## config.mk

```make
export PLATFORM = ihp-sg13g2
export DESIGN_NAME = gated_logic_pipe
export DESIGN_NICKNAME = d
export VERILOG_FILES = /design/src/rtl/gated_logic_pkg.sv /design/src/rtl/logic_pipe_stage.sv /design/src/rtl/gated_logic_pipe.sv
export SDC_FILE = /design/constraint.sdc
export NUM_CORES = 1
export LEC_CHECK = 0
export BUFFER_PORTS_ARGS = -buffer_cell sg13g2_buf_2
export CAP_MARGIN = 10
export CORE_MARGIN = 17
export CORE_UTILIZATION = 43
export CTS_CLUSTER_DIAMETER = 30
export CTS_CLUSTER_SIZE = 6
export DETAILED_ROUTE_END_ITERATION = 6
export GPL_ROUTABILITY_DRIVEN = 0
export GPL_TIMING_DRIVEN = 0
export PLACE_DENSITY = 0.67
export SYNTH_ARGS = -nofsm -noshare
export SYNTH_HDL_FRONTEND = slang
export SYNTH_HIERARCHICAL = 1
export SYNTH_SLANG_ARGS = --single-unit
```

## constraint.sdc

```tcl
create_clock -name clk -period 1.15 [get_ports clk]
set_clock_uncertainty 0.05 [all_clocks]
set_input_delay 0.0575 -clock clk [delete_from_list [all_inputs] [get_ports clk]]
set_output_delay 0.0575 -clock clk [all_outputs]
set_load 0.1 [all_outputs]
```

## src/rtl/gated_logic_pkg.sv

```systemverilog
// -----------------------------------------------------------------------------
// gated_logic_pkg
// Shared definitions for the gated_logic_pipe block: the opcode type and its
// encodings, plus the width of the optional parity sideband.
//
// Build option: define GATED_LOGIC_PARITY_EN to carry a parity bit alongside
// each result; PAR_W is 1 in that build and 0 otherwise.
// -----------------------------------------------------------------------------
package gated_logic_pkg;

    localparam int OP_W = 2;
    typedef logic [OP_W-1:0] op_t;

    localparam op_t OP_AND  = 2'b00;
    localparam op_t OP_OR   = 2'b01;
    localparam op_t OP_XOR  = 2'b10;
    localparam op_t OP_NAND = 2'b11;

`ifdef GATED_LOGIC_PARITY_EN
    localparam int PAR_W = 1;
`else
    localparam int PAR_W = 0;
`endif

endpackage : gated_logic_pkg

```

## src/rtl/logic_pipe_stage.sv

```systemverilog
// -----------------------------------------------------------------------------
// logic_pipe_stage
// One pipeline register: a DW-bit data word plus its valid bit. The valid bit
// and the data word have separate load enables, so the output stage can keep
// its last valid word while a bubble passes through.
//
// Ports:
//   clk, rst_n   clock, asynchronous active-low reset
//   valid_en_i   load valid_i into the valid bit
//   data_en_i    load data_i into the data word
//   valid_i      incoming valid
//   data_i       incoming data word
//   valid_o      registered valid
//   data_o       registered data word
// -----------------------------------------------------------------------------
module logic_pipe_stage
    import gated_logic_pkg::*;
#(
    parameter int DW = 8
) (
    input  logic          clk,
    input  logic          rst_n,
    input  logic          valid_en_i,
    input  logic          data_en_i,
    input  logic          valid_i,
    input  logic [DW-1:0] data_i,
    output logic          valid_o,
    output logic [DW-1:0] data_o
);

    logic          valid_q, valid_d;
    logic [DW-1:0] data_q,  data_d;

    // NOTE: every next-state signal gets its hold value first, so no path
    // through this block leaves a variable unassigned (no latch).
    always_comb begin
        valid_d = valid_q;
        data_d  = data_q;
        if (valid_en_i) valid_d = valid_i;
        if (data_en_i)  data_d  = data_i;
    end

    // NOTE: the data word is reset as well as the valid bit: po_c must read
    // 0 out of reset, so this register cannot be left uninitialised.
    // NOTE: non-blocking assignments here so all stages update from the
    // pre-edge values of their neighbours.
    always_ff @(posedge clk or negedge rst_n) begin
        if (!rst_n) begin
            valid_q <= 1'b0;
            data_q  <= '0;
        end else begin
            valid_q <= valid_d;
            data_q  <= data_d;
        end
    end

    assign valid_o = valid_q;
    assign data_o  = data_q;

endmodule : logic_pipe_stage

```

## src/rtl/gated_logic_pipe.sv

```systemverilog
// -----------------------------------------------------------------------------
// gated_logic_pipe
// WIDTH-bit opcode-selectable bitwise logic unit behind a DEPTH-stage
// valid/ready pipeline, with a saturating count of delivered results.
//
// Ports:
//   clk, rst_n   clock, asynchronous active-low reset
//   pi_a, pi_b   operands (WIDTH)
//   pi_op        opcode: 00 AND, 01 OR, 10 XOR, 11 NAND
//   pi_flag      input valid strobe; accepted when pi_flag & po_rdy
//   po_rdy       block can accept input this cycle
//   pi_rdy       downstream ready
//   po_c         result (WIDTH), holds its last valid value while po_valid=0
//   po_valid     po_c valid
//   pi_clr       synchronous clear of po_cnt (wins over a transfer)
//   po_cnt       delivered-result count (CNT_W), saturating
//   po_par       even parity of po_c (only with GATED_LOGIC_PARITY_EN)
//
// Build option: GATED_LOGIC_PARITY_EN adds po_par; the parity bit is computed
// at stage 0 and travels with the data word.
// -----------------------------------------------------------------------------
module gated_logic_pipe
    import gated_logic_pkg::*;
#(
    parameter int WIDTH = 8,
    parameter int DEPTH = 2,
    parameter int CNT_W = 16
) (
    input  logic             clk,
    input  logic             rst_n,
    input  logic [WIDTH-1:0] pi_a,
    input  logic [WIDTH-1:0] pi_b,
    input  logic [1:0]       pi_op,
    input  logic             pi_flag,
    output logic             po_rdy,
    input  logic             pi_rdy,
    output logic [WIDTH-1:0] po_c,
    output logic             po_valid,
    input  logic             pi_clr,
    output logic [CNT_W-1:0] po_cnt
`ifdef GATED_LOGIC_PARITY_EN
    ,
    output logic             po_par
`endif
);

    localparam int DW = WIDTH + PAR_W;

    // ---------------------------------------------------------------- opcode
    logic [WIDTH-1:0] op_res;
    logic [DW-1:0]    s0_data;

    always_comb begin
        op_res = '0;
        case (op_t'(pi_op))
            OP_AND:  op_res = pi_a & pi_b;
            OP_OR:   op_res = pi_a | pi_b;
            OP_XOR:  op_res = pi_a ^ pi_b;
            OP_NAND: op_res = ~(pi_a & pi_b);
            default: op_res = '0;
        endcase
    end

`ifdef GATED_LOGIC_PARITY_EN
    assign s0_data = {^op_res, op_res};
`else
    assign s0_data = op_res;
`endif

    // -------------------------------------------------------------- pipeline
    // The whole pipe advances together; it only stalls when the output holds
    // a valid result that downstream is refusing.
    logic en;
    assign en     = pi_rdy | ~po_valid;
    assign po_rdy = en;

    logic [DEPTH-1:0] stage_valid;
    logic [DW-1:0]    stage_data [DEPTH];

    for (genvar k = 0; k < DEPTH; k++) begin : g_stage
        logic          in_valid;
        logic [DW-1:0] in_data;
        logic          data_en;

        if (k == 0) begin : g_first
            assign in_valid = pi_flag;
            assign in_data  = s0_data;
        end else begin : g_next
            assign in_valid = stage_valid[k-1];
            assign in_data  = stage_data[k-1];
        end

        // Inner stages may load don't-care data on bubbles; the output stage
        // only loads real results so po_c never shows garbage.
        if (k == DEPTH - 1) begin : g_last
            assign data_en = en & in_valid;
        end else begin : g_mid
            assign data_en = en;
        end

        logic_pipe_stage #(.DW(DW)) u_stage (
            .clk        (clk),
            .rst_n      (rst_n),
            .valid_en_i (en),
            .data_en_i  (data_en),
            .valid_i    (in_valid),
            .data_i     (in_data),
            .valid_o    (stage_valid[k]),
            .data_o     (stage_data[k])
        );
    end

    assign po_valid = stage_valid[DEPTH-1];
    assign po_c     = stage_data[DEPTH-1][WIDTH-1:0];
`ifdef GATED_LOGIC_PARITY_EN
    assign po_par   = stage_data[DEPTH-1][WIDTH];
`endif

    // --------------------------------------------------------------- counter
    logic             xfer;
    logic [CNT_W-1:0] cnt_q, cnt_d;

    assign xfer = po_valid & pi_rdy;

    always_comb begin
        cnt_d = cnt_q;
        if (pi_clr) begin
            cnt_d = '0;
        end else if (xfer && (cnt_q != {CNT_W{1'b1}})) begin
            cnt_d = cnt_q + CNT_W'(1);
        end
    end

    always_ff @(posedge clk or negedge rst_n) begin
        if (!rst_n) cnt_q <= '0;
        else        cnt_q <= cnt_d;
    end

    assign po_cnt = cnt_q;

endmodule : gated_logic_pipe

```

Word-level counts from Yosys, hierarchy flattened
Cells that the tools add are included.
- add/subtract/negate cells: 1
- eq/ne operators: 4
- mux-type cells: 3
- bitwise logic cells: 8
- reductions and logical operators: 3
- operator list (operator ; number):
    2-to-1 mux 16 bit ; 2
    case mux 8 bit (4 select lines) ; 1
    adder 16 x 1 -> 16 bit (second input constant) ; 1
    != test 16 bit (second input constant) ; 1
    bitwise AND 8 bit ; 1
    inverter 8 bit ; 1
    OR 8 bit ; 1
    bitwise XOR 8 bit ; 1
    equality test 2 bit (second input constant) ; 2
    bitwise AND 1 bit ; 2
    equality test 2 x 1 -> 1 bit (second input constant) ; 1
    zero test 2 bit ; 1
    nonzero test 2 bit ; 1
    logical AND 1 bit ; 1
    inverter 1 bit ; 1
    OR 1 bit ; 1
- flip-flop bits (word level): 34
- bits of input ports: 23
- output and inout port bits: 26
- word-level logic and storage cells: 24

Logic depth before layout (Yosys ltp)
Gate-level depths: netlist of run 1.
- depth in word-level cells: 4
- gate-level depth with buffers: 6
- depth with buffers taken out: 5

Hierarchy
Netlist of run 1, hierarchy kept.
- by module, submodules not included (module ; times used ; cells each ; area an instance (um^2) ; seq. area each (um^2)):
    gated_logic_pipe ; 1 ; 158 ; 2101.1 ; 783.8
    logic_pipe_stage ; 2 ; 19 ; 649.6 ; 440.9

Worst setup path before layout of run 1
No wires, ideal clock.
- path type: register to register
- start: register g_stage[1].u_stage.valid_q
- end: register g_stage[1].u_stage.data_q[0]
- library setup time: 0.120 ns
- data arrival time: 1.729 ns
- required time: 0.980 ns
- setup slack: -0.749 ns
- cell stages (with the launch flop): 5
- path buffers: 1
- period minus slack after synthesis: 1.899 ns
- path through: dfrbpq_1 -> nand2b_1 -> and2_1 -> buf_16 -> mux2_1
- longest elaborated chain between the ends: 3
- ends and longest elaborated chain (what ; RTL line ; text):
    start: declaration ; logic_pipe_stage.sv:31 ; logic valid_q, valid_d;
    start signal: assignment ; logic_pipe_stage.sv:52 ; valid_q <= valid_d;
    inverter 1 bit ; gated_logic_pipe.sv:74 ; assign en = pi_rdy | ~po_valid;
    OR 1 bit ; gated_logic_pipe.sv:74 ;
    net po_rdy ; gated_logic_pipe.sv:35 ; output logic po_rdy,
    bitwise AND 1 bit ; gated_logic_pipe.sv:96 ; assign data_en = en & in_valid;
    net g_stage[1].data_en ; gated_logic_pipe.sv:83 ; logic data_en;
    end signal: assignment ; logic_pipe_stage.sv:53 ; data_q <= data_d;
    end: declaration ; logic_pipe_stage.sv:32 ; logic [DW-1:0] data_q, data_d;
The timed path passes the listed nets, and every way through them passes these cells.
A chain may end at the register's enable or synchronous reset.

Final worst setup path of run 1
- start: register cnt_q[0], in the netlist po_cnt[0]
- end: register cnt_q[14], in the netlist po_cnt[14]
- longest elaborated chain between the ends: 3
- elaborated cells between the ends (all ways): 6
- those cells by class: add/sub: 1; eq/ne: 1; mux: 2; reduce/logical: 2
- ends and longest elaborated chain (what ; RTL line ; text):
    start: declaration ; gated_logic_pipe.sv:121 ; logic [CNT_W-1:0] cnt_q, cnt_d;
    start signal: assignment ; gated_logic_pipe.sv:136 ; else cnt_q <= cnt_d;
    adder 16 x 1 -> 16 bit / != test 16 bit (equally long branches) ; gated_logic_pipe.sv:130, gated_logic_pipe.sv:129 ;
    2-to-1 mux 16 bit / logical AND 1 bit (equally long branches) ; gated_logic_pipe.sv:129 ; end else if (xfer && (cnt_q != {CNT_W{1'b1}})) begin
    2-to-1 mux 16 bit / nonzero test 2 bit (equally long branches) ; n/a ;
Parallel ways exist; a longest one is shown, timed or not. The select of a mux whose other input is x is not followed.

==> results of run 1 <==
[stage by stage]
stage / util / cells / TNS, ps / total power, mW
detailed placement: 0.515 / 250 / -2260 / 2.83
global placement: 0.507 / 241 / -1620 / 2.81
CTS: 0.549 / 275 / 0 / 3.43
floorplan: - / 196 / -9960 / 2.63
finish: 0.558 / 281 / 0 / 3.41
global route: 0.558 / 281 / -93.3 / 3.53
[repair_timing]
action,CTS,global route
setup endpoints to repair,16,9
setup buffers,8,6
hold buffers,1,0
pin swaps,3,8
gates resized for setup,0,3
endpoints found under the hold margin,1,0
[worst min-delay path: cells and delay by family]
kind / cells / cell delay, ps
mux: 1 / 100
simple gates: 1 / 40
buf+inv: 1 / 60
compound gates: 1 / 40
[state kept, by name (all words and copies together) (netlist names)]
| register | flops |
|---|---|
| g_stage.u_stage/data_o | 16 |
| po_cnt | 16 |
| g_stage.u_stage/valid_o | 2 |
[final cells by class]
cell class,instances,area (µm²),share of cell area
Sequential cell,34,1700,0.396
Multi-Input combinational cell,146,1600,0.373
Timing Repair Buffer,69,624,0.146
Buffer,8,151,0.0351
Clock buffer,10,138,0.0322
Inverter,8,43.5,0.0102
Clock inverter,6,32.7,0.00762
[worst paths after layout]
| check | startpoint | end | slack [ps] | depth (start not counted) |
|---|---|---|---|---|
| worst max-delay path | po_cnt[0] | po_cnt[14] | 8 | 6 |
| worst min-delay path | pi_a[6] | g_stage[0].u_stage/data_o[6] | 70 | 4 |
| worst max register to register | po_cnt[0] | po_cnt[14] | 8 | 6 |
| worst min register to register | g_stage[0].u_stage/data_o[2] | g_stage[1].u_stage/data_o[2] | 270 | 1 |
| max in group asynchronous | rst_n | g_stage[0].u_stage/data_o[2] | 550 | 3 |
| min in group asynchronous | rst_n | po_cnt[10] | 220 | 2 |
[where the power goes]
part | switching, mW | internal (mW)
Combinational | 0.628 | 0.276
Sequential | 0.0688 | 1.84
Clock | 0.284 | 0.312
[kinds of logic (layout without fill, tap and decap cells)]
family                 count (synthesis)  count (layout)  share of synthesized area
muxes                                 22              22                      0.117
buffers and inverters                 16             101                     0.0528
DFF                                   34              34                      0.490
AOI/OAI and AO/OA                     40              40                      0.109
and+or+nand+nor                       84              84                      0.231
[cells in the mapped netlist, types with 2 or more instances]
library cell,instances
mux2_1,22
a21oi_1,31
buf_16,2
nand4_1,6
buf_1,5
o21ai_1,7
nor2_1,17
or3_1,4
nand2_1,15
nor2b_1,4
and4_1,2
nand3_1,7
nor4_2,2
and2_1,2
inv_1,8
dfrbpq_1,34
nor3_1,19
[layer usage]
| metal | routed length (µm) | up-vias |
|---|---|---|
| Metal4 | 51 | 0 |
| Metal1 | - | 899 |
| Metal2 | 3630 | 720 |
| Metal5 | 0 | - |
| Metal3 | 2700 | 11 |
[cells in the final DEF, fill, tap and decap left out, types with 3 or more instances in the layout]
| cell | synthesis | layout |
|---|---|---|
| buf_2 | 1 | 46 |
| nor4_2 | 2 | 3 |
| nor2_1 | 17 | 17 |
| inv_1 | 8 | 14 |
| nand4_1 | 6 | 6 |
| nor2b_1 | 4 | 4 |
| nand2_1 | 15 | 15 |
| buf_1 | 5 | 25 |
| mux2_1 | 22 | 22 |
| nand3_1 | 7 | 7 |
| dfrbpq_2 | 0 | 17 |
| a21oi_1 | 31 | 30 |
| dfrbpq_1 | 34 | 17 |
| nor3_1 | 19 | 15 |
| o21ai_1 | 7 | 7 |
| nor3_2 | 1 | 5 |
| buf_4 | 0 | 11 |
| or3_1 | 4 | 4 |
==> impl_metrics.toml, run 1 <==
[placement]
placed_cell_area_um2 = 3960
dp_hpwl_mm = 4.87
dp_slack_ps = -255
port_buffers = 45

[clock_network]
path_clk_slew_ps = 40
htree_levels = 3
clkSinkCount = 34
tritoncts = "built"
clock-root-buffer = "buf_4"
cts_max_path_buffers = 2
clock_latency_ps = 220
cts_made_buffers = 9

[yosys]
synth_area_leaders = "dfrbpq_1, mux2_1, a21oi_1, nor3_1, nor2_1"
synthFlopType = "dfrbpq_1"
yosys_warnings = 5
synth_area_per_cell_um2 = 17.3
synth_top_cell_area_share = 0.490
ys_seq_area_frac = 0.490
ys_ff_latch = 34
synth_top_cell_by_area = "dfrbpq_1"
syn_nets = 219
synth_cell_types = 26
syn_inst = 196
syn_area_um2 = 3400

[pwr]
power_density_nw_per_um2 = 795
irDropWorstVdd_mv = 4.02
p_leak_nw = 236

[die]
chipHeight_um = 123
die_x_um = 123
dieArea_um2 = 15100
coreArea_um2 = 7680
io_pins = 49
tap_cells = 0
core.rowCount = 23
start_util = 0.443

[grt]
globalRoutemetal2Util = 0.160
metal3_usage = 0.0885
grt_pass1_vias = 1711
grt.overflow.total = 0
grtUsagemetal4 = 0
track_usage = 0.0598
antenna_found_initial = 0
grt_start_max_net_pins = 9
grt_pass1_wl_mm = 10.3
grt_busiest_layer = "Metal2"

[setup_path]
worstPathCellList = "nand4_1 > buf_4 > buf_8 > nor4_2 > and4_1 > nor3_1"
cp-end-kind = "register"
cp.buffers_inverters = 2
max_stage_delay_ps = 220
crit_slowest_cell = "nor4_2"
cp_max_fo = 5
arrival_ps = 1190
path_class = "register to register"
cp_top_family = "simple AND/OR/NAND/NOR gates"
cp-start-kind = "register"
worstPathRequired_ps = 1200

[final_layout]
nFillCells = 419
area_growth_pct = 26.0
final_net_count = 299
antenna_cells = 0
finish.instance_area_um2 = 4290
drive_gt1_frac = 0.310

[detailed_routing]
first_pass_iters = 4
antenna_left = 0
via_per_inst = 5.80
drc_errors = 0
wl_per_cell_um = 22.7
drt_iter0_drc = 59
dr_total_vias = 1630
wirelength_mm = 6.38

[sta]
period_share = 0.993
max_clock_freq_mhz = 876
worst_pin_slew_ps = 233
relSlewSlack = 0.907
drv_fanout = 0
setup_viol = 0
worst_slack_ps = 7.86
drv_slew = 0
fin_crit_ps = 1140
hold_violations = 0
timing.hold.ws_ps = 68.6
rsz0062_at_grt = "true"

[status]
outcome = "completed"

[worst_hold_path]
worstHoldPathType = "input port to register"

[job]
max-cap-violations = 0
(Power assumes the default switching activity.)
==> inputs of run 2 (changes only) <==
--- a/config.mk
+++ b/config.mk
@@ -5,7 +5,7 @@
 export SDC_FILE = /design/constraint.sdc
 export NUM_CORES = 1
 export LEC_CHECK = 0
-export BUFFER_PORTS_ARGS = -buffer_cell sg13g2_buf_2
+export BUFFER_PORTS_ARGS = -buffer_cell sg13g2_buf_4
 export CAP_MARGIN = 10
 export CORE_MARGIN = 17
 export CORE_UTILIZATION = 43
@@ -14,7 +14,7 @@
 export DETAILED_ROUTE_END_ITERATION = 6
 export GPL_ROUTABILITY_DRIVEN = 0
 export GPL_TIMING_DRIVEN = 0
-export PLACE_DENSITY = 0.67
+export PLACE_DENSITY = 0.65
 export SYNTH_ARGS = -nofsm -noshare
 export SYNTH_HDL_FRONTEND = slang
 export SYNTH_HIERARCHICAL = 1
==> constraint.sdc (replaced) <==
create_clock -name clk -period 1.1 [get_ports clk]
set_clock_uncertainty 0.05 [all_clocks]
set_input_delay 0.055 -clock clk [delete_from_list [all_inputs] [get_ports clk]]
set_output_delay 0.055 -clock clk [all_outputs]
set_load 0.1 [all_outputs]
==> run 2 against run 1 <==
Sequential power up 5%. Final cell count rose by 5.0%. Critical path type unchanged. Utilization increased by 5.2 points. Wire length grew 6.0%. Clock-buffer cell count unchanged. Via count grew 3.2%. Largest cell class unchanged. Design area rose by 9.3%. Combinational power rose by 14%.
==> impl_metrics.toml, run 2 (same netlist as run 1, synthesis figures left out) <==
[die]
coreArea_um2 = 7680
die_x_um = 123
io_pins = 49
start_util = 0.443
chipHeight_um = 123
core.rowCount = 23
dieArea_um2 = 15100
tap_cells = 0

[detailed_routing]
antenna_left = 0
drt_iter0_drc = 64
wl_per_cell_um = 22.9
first_pass_iters = 4
dr_total_vias = 1682
metal2Wirelength_mm = 3.79
wl_metal3_mm = 2.91
wirelength_mm = 6.77
highest_layer = "Metal4"
via_per_inst = 5.70
drc_errors = 0
dr_wl_metal4_um = 76

[final_layout]
final_net_count = 313
finish.instance_area_um2 = 4680
antenna_cells = 0
area_growth_pct = 37.8
nFillCells = 391
final_cell_mix = "buf_4, buf_1, a21oi_1"
drive_gt1_frac = 0.312
final_common_cell = "buf_4"

[sta]
drv_fanout = 0
worst_pin_slew_ps = 235
period_share = 0.995
worst_slack_ps = 5.21
max_clock_freq_mhz = 913
fin_crit_ps = 1090
rsz0062_at_grt = "true"
drv_slew = 0
relSlewSlack = 0.906
hold_violations = 0
setup_viol = 0
timing.hold.ws_ps = 61.0

[setup_path]
path_class = "register to register"
cp_max_fo = 6
r2r_start = "po_cnt[1]"
cp-start-kind = "register"
cp-end-kind = "register"
worstPathRequired_ps = 1160
critPathLaunch = "po_cnt[1]"
arrival_ps = 1160

[pwr]
p_leak_nw = 224
irDropWorstVdd_mv = 13.4
power_density_nw_per_um2 = 781
total_power_mw = 3.66

[clock_network]
htree_levels = 3
cts_made_buffers = 9
clock_latency_ps = 230
tritoncts = "built"
clkSinkCount = 34
cts_max_path_buffers = 2
clock-root-buffer = "buf_4"
path_clk_slew_ps = 40

[grt]
grt_pass1_vias = 1671
antenna_found_initial = 0
grt_pass1_wl_mm = 10.5
grt_start_max_net_pins = 9
grt.overflow.total = 0
track_usage = 0.0625

[placement]
port_buffers = 45
placed_cell_area_um2 = 4200
dp_hpwl_mm = 5.02
dp_slack_ps = -270

[worst_hold_path]
holdCritStartpoint = "pi_a[6]"
worstHoldPathType = "input port to register"

[job]
max-cap-violations = 0

[status]
outcome = "completed"
==> run 2: changes by cell type in the layout (fill, tap and decap cells not counted) <==
cell and change:
buf_4 +45, buf_1 +12, a21oi_2 +1, buf_2 -45, buf_8 +2, a21oi_1 -1
nor3_2 +2, nor3_1 -2
==> run 2: where the power goes <==
part           total (mW)  switching (mW)  internal, mW
Clock               0.624           0.298         0.326
Combinational        1.03           0.661         0.372
Sequential           2.00          0.0786          1.92
==> run 2: repair_timing <==
item	4_1_cts	5_1_grt
hold buffers	1	0
setup endpoints to repair	16	12
setup buffers	7	21
gates resized for setup	1	8
endpoints found under the hold margin	1	0
gates cloned	0	0
pin swaps	4	9
==> run 2: metal layers <==
metal	vias to the layer above	global-route usage
Metal3	19	0.0979
Metal1	921	-
Metal5	-	0
Metal2	742	0.160
Metal4	0	0
==> run 2: stage by stage <==
| stage | utilization | setup TNS, ps | cells |
|---|---|---|---|
| 3_3_place_gp | 0.539 | -2570 | 241 |
| 5_1_grt | 0.610 | -211 | 295 |
| 2_1_floorplan | - | -11670 | 196 |
| 4_1_cts | 0.581 | 0 | 274 |
| 6_report | 0.610 | 0 | 295 |
| 3_5_place_dp | 0.547 | -3030 | 250 |
==> run 2: worst max-delay path: stages, from the launching register on <==
cell	delay (ps)
dfrbpq_2	200
nand4_1	120
buf_4	120
or3_1	150
buf_8	90
nor3_2	90
mux2_1	170
==> run 2: cell type report <==
| type | count | area [µm²] | share of cell area |
|---|---|---|---|
| plain buffers | 8 | 151 | 0.0321 |
| clock buffers | 10 | 138 | 0.0294 |
| clock inverters | 6 | 32.7 | 0.00697 |
| inverters | 8 | 43.5 | 0.00930 |
| multi-input cells | 146 | 1620 | 0.346 |
| flip-flops and latches | 34 | 1700 | 0.362 |
| repair buffers | 83 | 1000 | 0.214 |
==> run 2: path summary, 6_finish.rpt <==
path | endpoint | slack, ps | cells past startpoint
min in group asynchronous | po_cnt[7] | 150 | 2
max in group asynchronous | g_stage[1].u_stage/data_o[1] | 320 | 4
setup / recovery | po_cnt[8] | 5 | 6
setup reg to reg | po_cnt[8] | 5 | 6
hold / removal | g_stage[0].u_stage/data_o[6] | 60 | 4
hold reg to reg | g_stage[1].u_stage/data_o[6] | 270 | 1
